## config.mk

```make
export PLATFORM = ihp-sg13g2
export DESIGN_NAME = iafu_axi4_traffic_gen
export DESIGN_NICKNAME = d
export VERILOG_FILES = /design/src/rtl/cxlip_top_pkg.sv /design/src/rtl/mc_axi_if_pkg.sv /design/src/rtl/iafu_axi4_traffic_gen.sv
export SDC_FILE = /design/constraint.sdc
export NUM_CORES = 1
export LEC_CHECK = 0
export BUFFER_PORTS_ARGS = -buffer_cell sg13g2_buf_2
export CAP_MARGIN = 20
export CELL_PAD_IN_SITES_DETAIL_PLACEMENT = 1
export CELL_PAD_IN_SITES_GLOBAL_PLACEMENT = 1
export CORE_AREA = 20 20 463 466
export CTS_CLUSTER_SIZE = 5
export DETAILED_ROUTE_END_ITERATION = 8
export DIE_AREA = 0 0 483 486
export PLACE_DENSITY = 0.42
export SLEW_MARGIN = 10
export SYNTH_ARGS = -nofsm -noshare
export SYNTH_HDL_FRONTEND = slang
export SYNTH_SLANG_ARGS = --single-unit
export TNS_END_PERCENT = 30
```

## constraint.sdc

```tcl
create_clock -name refclk -period 1.7 [get_ports refclk]
set_input_delay 0.255 -clock refclk [delete_from_list [all_inputs] [get_ports refclk]]
set_output_delay 0.255 -clock refclk [all_outputs]
set_load 0.05 [all_outputs]
```

## src/rtl/cxlip_top_pkg.sv

```systemverilog
// Top-level sizing constants shared by the CXL IP and its attached accelerator logic.
package cxlip_top_pkg;
  parameter int MEMSIZE_WIDTH = 64;
endpackage

```

## src/rtl/mc_axi_if_pkg.sv

```systemverilog
// AXI4 request/response bundles between the accelerator and the memory controller.
package mc_axi_if_pkg;
  typedef struct packed {
    logic [7:0]   awid;
    logic [63:0]  awaddr;
    logic [7:0]   awlen;
    logic [2:0]   awsize;
    logic [1:0]   awburst;
    logic [2:0]   awprot;
    logic [3:0]   awqos;
    logic [3:0]   awcache;
    logic         awlock;
    logic         awvalid;
    logic [511:0] wdata;
    logic [63:0]  wstrb;
    logic         wlast;
    logic         wvalid;
    logic         bready;
    logic [7:0]   arid;
    logic [63:0]  araddr;
    logic [7:0]   arlen;
    logic [2:0]   arsize;
    logic [1:0]   arburst;
    logic [2:0]   arprot;
    logic [3:0]   arqos;
    logic [3:0]   arcache;
    logic         arlock;
    logic         arvalid;
    logic         rready;
  } t_to_mc_axi4;

  typedef struct packed {
    logic         awready;
    logic         wready;
    logic [7:0]   bid;
    logic [1:0]   bresp;
    logic         bvalid;
    logic         arready;
    logic [7:0]   rid;
    logic [511:0] rdata;
    logic [1:0]   rresp;
    logic         rlast;
    logic         rvalid;
  } t_from_mc_axi4;
endpackage

```

## src/rtl/iafu_axi4_traffic_gen.sv

```systemverilog
// Writes NUM_LINES patterned 64 B lines to the memory controller, reads them back and checks them.
// One transaction outstanding; every handshake/response wait is bounded by a TIMEOUT-cycle watchdog.
module iafu_axi4_traffic_gen
  import mc_axi_if_pkg::*;
#(
  parameter int unsigned NUM_LINES = 16,
  parameter logic [63:0] BASE_ADDR = 64'h0,
  parameter logic [31:0] SEED      = 32'h1,
  parameter int unsigned TIMEOUT   = 1024
) (
  input  logic                                     refclk,
  input  logic                                     ip2hdm_reset_n,
  input  logic                                     start,
  input  logic [cxlip_top_pkg::MEMSIZE_WIDTH-1:0]  mc2ip_memsize_s,
  output mc_axi_if_pkg::t_to_mc_axi4               iafu2mc_to_mc_axi4,
  input  mc_axi_if_pkg::t_from_mc_axi4             mc2iafu_from_mc_axi4,
  output logic                                     busy,
  output logic                                     done,
  output logic                                     pass,
  output logic                                     timeout,
  output logic [15:0]                              err_count
);
  typedef enum logic [2:0] {IDLE, CHECK, WR_REQ, WR_RSP, RD_REQ, RD_RSP, DONE} state_t;

  localparam logic [15:0] LAST_IDX = 16'(NUM_LINES - 1);
  localparam logic [15:0] WD_LIMIT = 16'(TIMEOUT);
  localparam logic [64:0] END_ADDR = {1'b0, BASE_ADDR} + (65'(NUM_LINES) << 6);

  state_t        state, state_nxt;
  logic [15:0]   idx;
  logic [15:0]   wdog;
  logic          aw_ok, w_ok;
  logic [63:0]   line_addr;
  logic [511:0]  line_data;
  logic          last, overflow, wd_run, wd_hit, aw_fin, w_fin, b_bad, r_bad, err_inc;
  t_from_mc_axi4 rsp;
  t_to_mc_axi4   req;

  assign rsp       = mc2iafu_from_mc_axi4;
  assign line_addr = BASE_ADDR + {42'b0, idx, 6'b0};

  always_comb begin
    line_data = '0;
    for (int k = 0; k < 8; k++) line_data[64*k +: 64] = {16'b0, idx, SEED ^ 32'(k)};
  end

  assign last     = (idx == LAST_IDX);
  assign overflow = END_ADDR > 65'(mc2ip_memsize_s);
  assign wd_run   = (state == WR_REQ) || (state == WR_RSP) || (state == RD_REQ) || (state == RD_RSP);
  assign wd_hit   = wd_run && (wdog == WD_LIMIT);
  // A channel already handshaken stays complete even though its valid has dropped.
  assign aw_fin   = aw_ok || rsp.awready;
  assign w_fin    = w_ok || rsp.wready;
  assign b_bad    = (rsp.bresp != 2'd0) || (rsp.bid != 8'd0);
  assign r_bad    = (rsp.rresp != 2'd0) || (rsp.rid != 8'd0) || !rsp.rlast || (rsp.rdata != line_data);
  assign err_inc  = wd_hit ||
                    ((state == WR_RSP) && rsp.bvalid && b_bad) ||
                    ((state == RD_RSP) && rsp.rvalid && r_bad);

  always_comb begin
    state_nxt = state;
    case (state)
      IDLE:    if (start) state_nxt = CHECK;
      CHECK:   state_nxt = overflow ? DONE : WR_REQ;
      WR_REQ:  if (aw_fin && w_fin) state_nxt = WR_RSP;
      WR_RSP:  if (rsp.bvalid) state_nxt = last ? RD_REQ : WR_REQ;
      RD_REQ:  if (rsp.arready) state_nxt = RD_RSP;
      RD_RSP:  if (rsp.rvalid) state_nxt = last ? DONE : RD_REQ;
      DONE:    state_nxt = IDLE;
      default: state_nxt = IDLE;
    endcase
    if (wd_hit) state_nxt = DONE;
  end

  always_ff @(posedge refclk or negedge ip2hdm_reset_n) begin
    if (!ip2hdm_reset_n) begin
      state     <= IDLE;
      idx       <= '0;
      wdog      <= '0;
      aw_ok     <= 1'b0;
      w_ok      <= 1'b0;
      done      <= 1'b0;
      pass      <= 1'b0;
      timeout   <= 1'b0;
      err_count <= '0;
    end else begin
      state <= state_nxt;
      if (state_nxt != state) wdog <= '0;
      else if (wd_run)        wdog <= wdog + 16'd1;
      if (state != WR_REQ) begin
        aw_ok <= 1'b0;
        w_ok  <= 1'b0;
      end else begin
        if (rsp.awready) aw_ok <= 1'b1;
        if (rsp.wready)  w_ok  <= 1'b1;
      end
      case (state)
        IDLE: if (start) begin
          done      <= 1'b0;
          pass      <= 1'b0;
          timeout   <= 1'b0;
          err_count <= '0;
          idx       <= '0;
        end
        CHECK:  if (overflow) err_count <= 16'd1;
        WR_RSP: if (rsp.bvalid && !wd_hit) idx <= last ? 16'd0 : idx + 16'd1;
        RD_RSP: if (rsp.rvalid && !wd_hit) idx <= idx + 16'd1;
        DONE: begin
          done <= 1'b1;
          pass <= (err_count == 16'd0) && !timeout;
        end
        default: ;
      endcase
      if (wd_hit) timeout <= 1'b1;
      if (err_inc && (err_count != 16'hFFFF)) err_count <= err_count + 16'd1;
    end
  end

  // Valids and readies decode straight from state, so reset and DONE silence the bus at once.
  always_comb begin
    req         = '0;
    req.awaddr  = line_addr;
    req.awsize  = 3'd6;
    req.awburst = 2'b01;
    req.awvalid = (state == WR_REQ) && !aw_ok;
    req.wdata   = line_data;
    req.wstrb   = '1;
    req.wlast   = 1'b1;
    req.wvalid  = (state == WR_REQ) && !w_ok;
    req.bready  = (state == WR_RSP);
    req.araddr  = line_addr;
    req.arsize  = 3'd6;
    req.arburst = 2'b01;
    req.arvalid = (state == RD_REQ);
    req.rready  = (state == RD_RSP);
  end

  assign iafu2mc_to_mc_axi4 = req;
  assign busy = (state != IDLE) && (state != DONE);
endmodule

```

## ihp-sg13g2_excerpts/config.mk

```make
# From ihp-sg13g2/config.mk (excerpt)
# The design's config.mk overrides what is set with ?=.
export DONT_USE_CELLS += \
sg13g2_lgcp_1 \
sg13g2_sighold \
sg13g2_slgcp_1 \
sg13g2_dfrbp_2
export MIN_ROUTING_LAYER    ?= Metal2
export MAX_ROUTING_LAYER    ?= Metal5
```

## ihp-sg13g2_excerpts/tech.lef

```lef
# From ihp-sg13g2/lef/sg13g2_tech.lef (excerpt)
LAYER Metal1
  TYPE ROUTING ;
  DIRECTION HORIZONTAL ;
  PITCH 0.42 ;
  WIDTH 0.16 ;
END Metal1
LAYER Metal2
  TYPE ROUTING ;
  DIRECTION VERTICAL ;
  PITCH 0.48 ;
  WIDTH 0.20 ;
END Metal2
LAYER Metal3
  TYPE ROUTING ;
  DIRECTION HORIZONTAL ;
  PITCH 0.42 ;
  WIDTH 0.20 ;
END Metal3
LAYER Metal4
  TYPE ROUTING ;
  DIRECTION VERTICAL ;
  PITCH 0.48 ;
  WIDTH 0.20 ;
END Metal4
LAYER Metal5
  TYPE ROUTING ;
  DIRECTION HORIZONTAL ;
  PITCH 0.42 ;
  WIDTH 0.20 ;
END Metal5
# From ihp-sg13g2/lef/sg13g2_stdcell.lef (excerpt)
SITE CoreSite
  CLASS CORE ;
  SIZE 0.48 BY 3.78 ;
END CoreSite
```

## ihp-sg13g2_excerpts/setRC.tcl

```tcl
# From ihp-sg13g2/setRC.tcl (excerpt)
# kohm/um and pF/um, for estimates until the routed wires are extracted.
set_layer_rc -layer Metal2 -resistance 2.53519E-03 -capacitance 1.69121E-04
set_layer_rc -layer Metal3 -resistance 1.54329E-03 -capacitance 1.82832E-04
set_layer_rc -layer Metal4 -resistance 6.31424E-04 -capacitance 1.66454E-04
set_layer_rc -layer Metal5 -resistance 6.84051E-04 -capacitance 8.57431E-05
set_wire_rc -signal -resistance 2.07259E-03 -capacitance 1.73072E-04
set_wire_rc -clock -resistance 2.48603E-03 -capacitance 1.44812E-04
```

## ihp-sg13g2_excerpts/cells.lib

```liberty
/* An excerpt, not the whole library; the values are those that the flow read. Cells: for some kinds
   of gate, the type with the most total area after synthesis (run 1). It also covers part of the
   worst setup path after synthesis (run 1). Delay tables are given for some arcs of that path, cut
   to the rows and columns near its slews and loads. Where several tables fit an arc's edges, the
   slowest sets its delay; tables that set no delay on this path are left out. Other cells,
   attributes and tables are omitted. */
/* ihp-sg13g2/lib/sg13g2_stdcell_typ_1p20V_25C.lib */
library (sg13g2_stdcell_typ_1p20V_25C) {
  delay_model : table_lookup;
  capacitive_load_unit (1,pf);
  leakage_power_unit : "1pW";
  time_unit : "1ns";
  voltage_unit : "1V";
  nom_temperature : 25;
  nom_voltage : 1.2;
  operating_conditions (sg13g2_stdcell_typ_1p20V_25C) {
    process : 1;
    temperature : 25;
    voltage : 1.2;
  }
  lu_table_template (TIMING_DELAY_7x7ds1) {
    variable_1 : input_net_transition;
    variable_2 : total_output_net_capacitance;
  }
  cell (sg13g2_a21oi_2) {
    area : 14.5152;
    pin (Y) {
      direction : "output";
      function : "!((A1*A2)+B1)";
      timing () {
        related_pin : "A1";
        timing_sense : negative_unate;
        timing_type : combinational;
        cell_fall (TIMING_DELAY_7x7ds1) {
          index_1 ("0.0966, 0.174");
          index_2 ("0.001, 0.0468");
          values ( \
            "0.0637239, 0.17566", \
            "0.0806653, 0.212489" \
          );
        }
      }
    }
    pin (A1) {
      direction : "input";
      capacitance : 0.00581304;
      rise_capacitance : 0.00575811;
      fall_capacitance : 0.00586796;
    }
    pin (A2) {
      direction : "input";
      capacitance : 0.00608028;
      rise_capacitance : 0.00617136;
      fall_capacitance : 0.0059892;
    }
    pin (B1) {
      direction : "input";
      capacitance : 0.00564011;
      rise_capacitance : 0.00578165;
      fall_capacitance : 0.00549856;
    }
  }
  cell (sg13g2_buf_1) {
    area : 7.2576;
    cell_leakage_power : 110.317;
    pin (X) {
      direction : "output";
      function : "A";
    }
    pin (A) {
      direction : "input";
      capacitance : 0.00226339;
      rise_capacitance : 0.00229273;
      fall_capacitance : 0.00223405;
    }
  }
  cell (sg13g2_dfrbpq_1) {
    area : 48.9888;
    cell_leakage_power : 510.516;
    pin (Q) {
      direction : "output";
      function : "IQ";
      timing () {
        related_pin : "CLK";
        timing_sense : non_unate;
        timing_type : rising_edge;
        cell_rise (TIMING_DELAY_7x7ds1) {
          index_1 ("0.0186, 0.0966");
          index_2 ("0.039, 0.0648, 0.108");
          values ( \
            "0.264872, 0.336742, 0.456284", \
            "0.303134, 0.374646, 0.494267" \
          );
        }
      }
    }
    pin (CLK) {
      direction : "input";
      capacitance : 0.00276968;
      rise_capacitance : 0.00296935;
      fall_capacitance : 0.00253673;
    }
    pin (D) {
      direction : "input";
      capacitance : 0.00141962;
      rise_capacitance : 0.00140953;
      fall_capacitance : 0.00142972;
    }
    pin (RESET_B) {
      direction : "input";
      capacitance : 0.00508666;
      rise_capacitance : 0.00509659;
      fall_capacitance : 0.00507838;
    }
    ff (IQ,IQN) {
      clear : "RESET_B'";
      clocked_on : "CLK";
      next_state : "D";
    }
  }
  cell (sg13g2_mux2_1) {
    area : 18.144;
    pin (X) {
      direction : "output";
      function : "(!S*A0)+(S*A1)";
      timing () {
        related_pin : "S";
        timing_sense : negative_unate;
        timing_type : combinational;
        when : "(A0 * !A1)";
        cell_fall (TIMING_DELAY_7x7ds1) {
          index_1 ("0.0186, 0.0966");
          index_2 ("0.001, 0.0234");
          values ( \
            "0.138607, 0.204684", \
            "0.171992, 0.237997" \
          );
        }
      }
    }
    pin (A0) {
      direction : "input";
      capacitance : 0.00278055;
      rise_capacitance : 0.00282301;
      fall_capacitance : 0.00273808;
    }
    pin (A1) {
      direction : "input";
      capacitance : 0.00288461;
      rise_capacitance : 0.0029269;
      fall_capacitance : 0.00284232;
    }
    pin (S) {
      direction : "input";
      capacitance : 0.00505031;
      rise_capacitance : 0.00509659;
      fall_capacitance : 0.00500403;
    }
  }
  cell (sg13g2_nand4_1) {
    area : 10.8864;
    cell_leakage_power : 91.5718;
    pin (Y) {
      direction : "output";
      function : "!(A*B*C*D)";
    }
    pin (A) {
      direction : "input";
      capacitance : 0.00287103;
      rise_capacitance : 0.00290247;
      fall_capacitance : 0.00283958;
    }
    pin (B) {
      direction : "input";
      capacitance : 0.00301034;
      rise_capacitance : 0.00310698;
      fall_capacitance : 0.00291369;
    }
    pin (C) {
      direction : "input";
      capacitance : 0.00302907;
      rise_capacitance : 0.00313842;
      fall_capacitance : 0.00291972;
    }
    pin (D) {
      direction : "input";
      capacitance : 0.00299934;
      rise_capacitance : 0.00312127;
      fall_capacitance : 0.00287742;
    }
  }
  cell (sg13g2_nor4_1) {
    area : 10.8864;
    cell_leakage_power : 99.7618;
    pin (Y) {
      direction : "output";
      function : "!(A+B+C+D)";
    }
    pin (A) {
      direction : "input";
      capacitance : 0.00298675;
      rise_capacitance : 0.0029524;
      fall_capacitance : 0.00302109;
    }
    pin (B) {
      direction : "input";
      capacitance : 0.003003;
      rise_capacitance : 0.00299387;
      fall_capacitance : 0.00301212;
    }
    pin (C) {
      direction : "input";
      capacitance : 0.00297233;
      rise_capacitance : 0.00298617;
      fall_capacitance : 0.00295848;
    }
    pin (D) {
      direction : "input";
      capacitance : 0.00283259;
      rise_capacitance : 0.00292446;
      fall_capacitance : 0.00274073;
    }
  }
  cell (sg13g2_or4_1) {
    area : 14.5152;
    pin (X) {
      direction : "output";
      function : "(A+B+C+D)";
      timing () {
        related_pin : "D";
        timing_sense : positive_unate;
        timing_type : combinational;
        cell_fall (TIMING_DELAY_7x7ds1) {
          index_1 ("0.0186, 0.0966, 0.174");
          index_2 ("0.001, 0.0234");
          values ( \
            "0.140717, 0.227439", \
            "0.166576, 0.253652", \
            "0.190548, 0.278023" \
          );
        }
      }
    }
    pin (A) {
      direction : "input";
      capacitance : 0.00258785;
      rise_capacitance : 0.00260102;
      fall_capacitance : 0.00257468;
    }
    pin (B) {
      direction : "input";
      capacitance : 0.00249715;
      rise_capacitance : 0.00253225;
      fall_capacitance : 0.00246206;
    }
    pin (C) {
      direction : "input";
      capacitance : 0.00246439;
      rise_capacitance : 0.00251537;
      fall_capacitance : 0.00241342;
    }
    pin (D) {
      direction : "input";
      capacitance : 0.00238229;
      rise_capacitance : 0.00248657;
      fall_capacitance : 0.00227801;
    }
  }
  cell (sg13g2_xnor2_1) {
    area : 14.5152;
    cell_leakage_power : 194.767;
    pin (Y) {
      direction : "output";
      function : "!(A^B)";
    }
    pin (A) {
      direction : "input";
      capacitance : 0.00562179;
      rise_capacitance : 0.00565498;
      fall_capacitance : 0.0055886;
    }
    pin (B) {
      direction : "input";
      capacitance : 0.00508831;
      rise_capacitance : 0.00510961;
      fall_capacitance : 0.00506701;
    }
  }
}
```

---- Cells and area after synthesis (run 1), for the excerpt's cell types ----
cells by type
  cell              count  total area (sq um)
  buf_1             769    5581.1
  dfrbpq_1          56     2743.4
  nor4_1            129    1404.3
  nand4_1           48     522.5
  xnor2_1           31     450.0
  or4_1             10     145.2
  mux2_1            5      90.7
  a21oi_2           1      14.5
  other types (33)  447    4383.0
  total             1496   15334.7

---- Cell delays on the worst setup path before layout (run 1) ----
OpenSTA, ideal clock, no wires.
start of the path
  path kind ............................... register to register
  clock arrival at the launching flip-flop .. 0.0000 ns
arc by arc
  cell      arc     edge in and out  input transition (ns)  load capacitance (pF)  arc delay (ns)
  dfrbpq_1  CLK->Q  rise->rise       0.0000                 0.0733                 0.3512
  buf_2     A->X    rise->rise       0.3031                 0.0375                 0.2076
  xnor2_1   A->Y    rise->rise       0.0915                 0.0031                 0.1084
  nand4_1   D->Y    rise->fall       0.0623                 0.0025                 0.1092
  or4_1     B->X    fall->fall       0.0764                 0.0023                 0.2059
  or4_1     D->X    fall->fall       0.0399                 0.0027                 0.1545
  nor4_1    D->Y    fall->rise       0.0414                 0.0058                 0.1357
  a21oi_2   A1->Y   rise->fall       0.1616                 0.0060                 0.0920
  o21ai_1   A2->Y   fall->rise       0.0613                 0.0087                 0.1301
  buf_8     A->X    rise->rise       0.1255                 0.0395                 0.1183
  buf_16    A->X    rise->rise       0.0375                 0.0315                 0.0712
  mux2_1    S->X    rise->fall       0.0227                 0.0028                 0.1456
  a221oi_1  C1->Y   fall->rise       0.0365                 0.0014                 0.0704
at the end point
  arrival ................................. 1.9002 ns
  required time ........................... 1.5596 ns
  setup slack ............................. -0.3406 ns

==> results of run 1 <==
==> cell families (layout without fill, tap and decap cells) <==
logic type	after synthesis	count (layout)
buf+inv	820	1069
mux	5	5
other cells	2	615
flops	56	56
xor+xnor	61	61
simple gates	471	471
compound gates	81	81
==> final timing paths <==
| path | start | end |
|---|---|---|
| hold reg to reg | pass | pass |
| max in group asynchronous | ip2hdm_reset_n | wdog[3] |
| setup reg to reg | idx[12] | err_count[4] |
| hold / removal | pass | pass |
| min in group asynchronous | ip2hdm_reset_n | idx[4] |
| setup / recovery | mc2iafu_from_mc_axi4[148] | err_count[4] |
==> area by class of cell <==
| class | instances | share of cell area [%] |
|---|---|---|
| inverters | 25 | 0.569 |
| flip-flops and latches | 56 | 11.6 |
| diodes | 4 | 0.0911 |
| clock buffers | 16 | 1.92 |
| multi-input cells | 618 | 27.7 |
| tie cells | 611 | 18.5 |
| repair buffers | 1028 | 39.5 |
==> per-stage QoR <==
stage	hold WS (ps)	setup TNS [ps]	power, W
6_report	299	-8190	0.00864
5_1_grt	326	-12640	0.00908
4_1_cts	306	-10660	0.00856
3_5_place_dp	297	-16380	0.00724
3_3_place_gp	291	-15810	0.00724
2_1_floorplan	273	-1110	0.00581
==> sequential cells by signal (all words and copies together) (netlist names) <==
name / flops
pass: 1
aw_ok: 1
wdog: 16
idx: 16
state: 3
err_count: 16
timeout: 1
w_ok: 1
done: 1
==> critical path: cells and delay by family <==
family / cells / cell delay (ps)
multiplexers: 1 / 160
AND/OR/NAND/NOR: 5 / 900
buffers and inverters: 4 / 530
AO/OA/AOI/OAI: 3 / 330
==> cell usage in the layout, fill, tap and decap left out, types with 25 or more instances in the layout <==
cell      Yosys  routed
nand4_1      48      48
tielo         1     528
xnor2_1      31      31
nor2_1       62      60
dfrbpq_1     56      36
nand3_1      38      38
buf_1       769     160
tiehi         1      83
xor2_1       30      30
o21ai_1      27      27
inv_1        25      25
nor4_1      129     119
a21oi_1      27      26
nand2_1      45      45
buf_2        16     836
==> timing repair <==
action / in CTS / in global routing
endpoints found under the setup margin: 38 / 43
resized for setup: 10 / 29
pin swaps: 9 / 17
setup buffers: 9 / 6
==> power groups by stage <==
stage	Combinational, W	Sequential, W	Clock, W
final	0.00524	0.00215	0.00125
after global routing	0.00559	0.00217	0.00133
after CTS	0.00510	0.00217	0.00128
after detailed placement	0.00505	0.00219	0
after global placement	0.00505	0.00218	0
after floorplan	0.00351	0.00230	0
==> metal layers <==
| layer | vias to the layer above | track usage (%) | part of all wire, % |
|---|---|---|---|
| Metal1 | 5461 | - | - |
| Metal2 | 5092 | 15.4 | 54 |
| Metal3 | 177 | 10.3 | 44 |
| Metal4 | 50 | 0.0849 | 1.3 |
| Metal5 | - | 0.0358 | 0.43 |
==> impl_results.md, run 1 <==
* Status: finished with violations
* Failing checks: setup timing
* Max-Cap Viols at 0
* CTS Sinks at 56
* Max-fanout violation count at 0
* Hold Path Stages at 2
* Metal4 Wirelength at 1.54 mm
* Xor/xnor share of the synthesized area at 5.77%
* Crit Path Category: input port to register
* Post-route cell area at 23900 um2
* Yosys reg bits at 56
* IO Count at 1401
* Tap Cells at 0
* Antenna Nets Post-Route at 0
* Worst IR Drop VDD at 4970 uV
* Slew Limit Fails at 0
* Die Span Y at 486 um
* Wl on Metal2 at 66.0 mm
* Area grow syn2layout at 55.9%
* Synth top area cells: buf_1 36%, dfrbpq_1 18%, nor4_1 9.2%, nand4_1 3.4%, nor2_1 2.9%
* Cell taking the most area after synthesis: buf_1
* R2R depth at 13
* Die X-Extent at 483 um
* Fin crit share at 126%
* FILL cells at 15592
* Sequential share of power at 24.9%
* Hold_buf cts at 0
* FP Rows at 117
* Die Area at 235000 um2
* Slowest CP cell: nor4_2
* CTS H-Tree Depth at 3
* RSZ-0062 raised after global routing: yes
* Total track usage at 6.32%
* Residual DRC at 0
* Drt first pass iters at 4
* Ys Warns at 1
* Worst Skew at 3.12 ps
* Nets at 2954
* First-pass GRT wire length at 149 mm
* Clock Latency Late Sink at 180 ps
* Final setup fails at 34
* Top cells by count, synth: 769 x buf_1, 129 x nor4_1, 62 x nor2_1, 56 x dfrbpq_1, 48 x nand4_1
* Clock root buffer: buf_16
* Most common cell in the netlist: buf_1
* CP endpoint kind: register
* Crit path cell chain: buf_2, nor4_2, buf_2, nand4_1, or4_1, or4_1, nor4_2, buf_2, a21oi_2, o21ai_1, buf_8, mux2_1, a221oi_1
* Internal power at 0.00429 W
* Top FF cell, synth: dfrbpq_1
* Largest net degree at the start of global routing at 9
* Compound-Gate Fraction of Synth Area at 5.30%
* WL Metal3 at 53.8 mm
* CTS buffer count at 9
* Cell mode on critical path: buf_2
* Setup ws final at -445 ps
* Mapped Avg Cell Area at 10.3 um2
* Critical Path AT at 2170 ps
* Seq. cell area at 2780 um2
* Fin. Hold Viols at 0
* Share of cells above drive strength 1 at 39.8%
* Measured slew at the worst slew-check pin at 426 ps
* Combinational share of power at 60.6%
* Largest family of logic cells by synthesized area: buffers and inverters
* Placed cells at 2323
* Place WS at -799 ps
* Initial antenna violation count at 30
* Core area at 196000 um2
* Drt total wl at 122 mm
* CP startpoint kind: input port
* DR vias/cell at 4.57
* Hold Crit Class: register to register
* Slew Limit Headroom at 83.0%
* Synth top area share at 36.4%
* Initial DRC count at 560
* Clk slew on worst S/H paths at 30 ps
* Reg2Reg Setup Slack at -370 ps
* Critical Path Max Stage Delay at 220 ps
* Total power density per cell area at 361 nW/um2
* Port bufs at 779
* Multiplexer area fraction after synthesis at 0.592%
* TritonCTS clock tree: built
* Post-DP HPWL at 116 mm
* Switching part of the total power at 50.2%
* Drt wl/cell at 51.7 um
* Clock power frac at 14.5%
* Vias in the first global route at 11989
* Lkg Pwr at 10600 nW
* Gpl congestion at 0.679
* Footprint of the multi-input gates at 6630 um2
* Initial Utilization at 7.84%
* GR Overflow Total at 0
* Max Freq at 466 MHz
* Post-layout util at 12.2%
* Min Tclk post-route at 2150 ps
* Worst Path Max Fanout at 8
* Cell area after synthesis at 15300 um2
* Simple-gate share of the synthesized area at 30.7%
* Post-DP Area at 23000 um2
* Sw Pwr at 0.00434 W
* Worst path required time at 1730 ps
* Post-synthesis cell type count at 41
* Vias at 10780
* CTS Buffer Depth at 2
* Final non-filler cell total at 2358
* Cell count after synthesis at 1496
* Seq/Total Area, Yosys at 17.9%
(Power assumes the default switching activity.)
==> inputs of run 2 (changes only) <==
--- a/config.mk
+++ b/config.mk
@@ -10,9 +10,11 @@
 export CELL_PAD_IN_SITES_DETAIL_PLACEMENT = 1
 export CELL_PAD_IN_SITES_GLOBAL_PLACEMENT = 1
 export CORE_AREA = 20 20 463 466
+export CTS_BUF_LIST = sg13g2_buf_4
 export CTS_CLUSTER_SIZE = 5
 export DETAILED_ROUTE_END_ITERATION = 8
 export DIE_AREA = 0 0 483 486
+export GPL_ROUTABILITY_DRIVEN = 0
 export PLACE_DENSITY = 0.42
 export SLEW_MARGIN = 10
 export SYNTH_ARGS = -nofsm -noshare
==> run 2 against run 1 <==
The flow still finishes with violations (setup timing). Critical path depth unchanged. Total power down 8.6%. Routed wire length about the same. Register-to-register slack about the same. Clock skew up 12 ps. Utilization down 0.17 points. Sequential cell count unchanged. Hold slack worse by 56 ps. Highest routed layer unchanged.
==> impl_results.md, run 2 (synthesized netlist as in run 1, its figures left out) <==
* Worst Skew at 15.0 ps
* Setup ws final at -372 ps
* Final setup fails at 34
* Die X-Extent at 483 um
* Measured slew at the worst slew-check pin at 419 ps
* Initial Utilization at 7.84%
* Sw Pwr at 0.00425 W
* Clk slew on worst S/H paths at 70 ps
* Residual DRC at 0
* GR Overflow Total at 0
* FP Rows at 117
* Clock power frac at 7.1%
* Slew Limit Fails at 0
* Fin crit share at 122%
* Critical Path AT at 2190 ps
* CTS Sinks at 56
* Biggest regs: err_count x16, idx x16, wdog x16
* Setup crit start: mc2iafu_from_mc_axi4[148]
* Switching part of the total power at 53.8%
* Post-DP Area at 23000 um2
* TritonCTS clock tree: built
* Sequential share of power at 27.2%
* Lkg Pwr at 10600 nW
* Worst Path Max Fanout at 8
* RSZ-0062 raised after global routing: yes
* Min Tclk post-route at 2070 ps
* Slew Limit Headroom at 83.3%
* Die Area at 235000 um2
* Clock root buffer: buf_4
* FILL cells at 15623
* Post-DP HPWL at 116 mm
* Reg2reg end: err_count[4]
* Initial DRC count at 520
* CTS buffer count at 9
* Tap Cells at 0
* IO Count at 1401
* Total power density per cell area at 335 nW/um2
* Initial antenna violation count at 30
* Worst path required time at 1820 ps
* Most common cell after layout, fill and taps aside: buf_2
* Final TNS setup at -7860 ps
* Drt first pass iters at 4
* Antenna Nets Post-Route at 0
* Status: finished with violations
* Vias at 10711
* Drt wl/cell at 51.6 um
* R2R depth at 12
* Most frequent cells in the layout: 838 x buf_2, 528 x tielo, 158 x buf_1, 119 x nor4_1, 83 x tiehi
* Max-Cap Viols at 0
* Vias in the first global route at 11989
* Max Freq at 483 MHz
* Reg2Reg Setup Slack at -360 ps
* Fin. Hold Viols at 0
* CP startpoint kind: input port
* Port bufs at 779
* Largest net degree at the start of global routing at 9
* Drt total wl at 122 mm
* Area grow syn2layout at 53.8%
* CP endpoint kind: register
* Critical path endpoint: err_count[4]
* CTS Buffer Depth at 2
* Share of cells above drive strength 1 at 39.7%
* CTS H-Tree Depth at 3
* First-pass GRT wire length at 149 mm
* Post-route cell area at 23600 um2
* Crit Path Category: input port to register
* Clock Latency Late Sink at 270 ps
* Combinational share of power at 65.7%
* Nets at 2956
* Die Span Y at 486 um
* Failing checks: setup timing
* Internal power at 0.00364 W
* Max-fanout violation count at 0
* Hold_buf cts at 0
* Total track usage at 6.31%
* Worst IR Drop VDD at 6580 uV
* Hold Crit Class: input port to asynchronous set/reset pin
* DR vias/cell at 4.54
* Core area at 196000 um2
* Critical R2R Launch: idx[10]
==> run 2: changes by cell type in the layout (fill, tap and decap cells not counted), sizes merged <==
| cell | before | now |
|---|---|---|
| inv | 25 | 32 |
| buf | 1044 | 1039 |
==> run 2: power by group through the flow <==
stage | registers (W) | clock network, W | logic [W]
6_report | 0.00215 | 0.000560 | 0.00518
5_1_grt | 0.00217 | 0.000626 | 0.00553
4_1_cts | 0.00216 | 0.000577 | 0.00510
3_5_place_dp | 0.00219 | 0 | 0.00505
3_3_place_gp | 0.00218 | 0 | 0.00505
2_1_floorplan | 0.00230 | 0 | 0.00351
==> run 2: what timing repair did <==
item                       4_1_cts  5_1_grt
setup endpoints to repair       39       44
pin swaps                       11       19
setup buffers                    9        9
resized for setup               10       30
==> run 2: layout make-up <==
cell class	instances	area [um2]	area share, %
Timing Repair Buffer	1030	9390	39.8
Tie cell	611	4430	18.8
Clock buffer	9	131	0.554
Multi-Input combinational cell	618	6650	28.2
Inverter	25	136	0.577
Clock inverter	7	38.1	0.162
Sequential cell	56	2780	11.8
Antenna cell	4	21.8	0.0923
==> run 2: stage by stage <==
stage	std cells	worst slack, ps	hold WS, ps	utilization (%)	total power, W
after floorplan	2105	-167	273	-	0.00581
after global placement	2323	-773	291	11.7	0.00724
after detailed placement	2323	-799	297	11.7	0.00724
after CTS	2348	-464	229	11.9	0.00783
after global routing	2359	-530	219	12.0	0.00833
final	2360	-372	243	12.0	0.00789
==> run 2: how the worst min path moves through the flow <==
stage                   start  endpoint  slack [ps]  depth (start not counted)
6_report       ip2hdm_reset_n    idx[4]         240                          1
5_1_grt        ip2hdm_reset_n    idx[4]         220                          1
4_1_cts        ip2hdm_reset_n    idx[4]         230                          1
3_5_place_dp         wdog[11]  wdog[11]         300                          2
3_3_place_gp             pass      pass         290                          2
2_1_floorplan        wdog[11]  wdog[11]         270                          2
==> run 2: metal layers <==
metal   GRT usage (%)  up-vias  wire (um)  share of wire (%)
Metal1              -     5462          -                  -
Metal2           15.3     5037      66200                 54
Metal3           10.3      162      53800                 44
Metal4         0.0849       50       1280                1.1
Metal5         0.0358        -        524               0.43
==> run 2: critical path: stages <==
cell and delay, ps:
buf_2 120, nor4_2 160, buf_2 160, nand4_1 110, or4_1 240, or4_1 220, nor4_2 180, buf_2 130
a21oi_2 80, o21ai_1 150, buf_8 130, mux2_1 160, a221oi_1 90
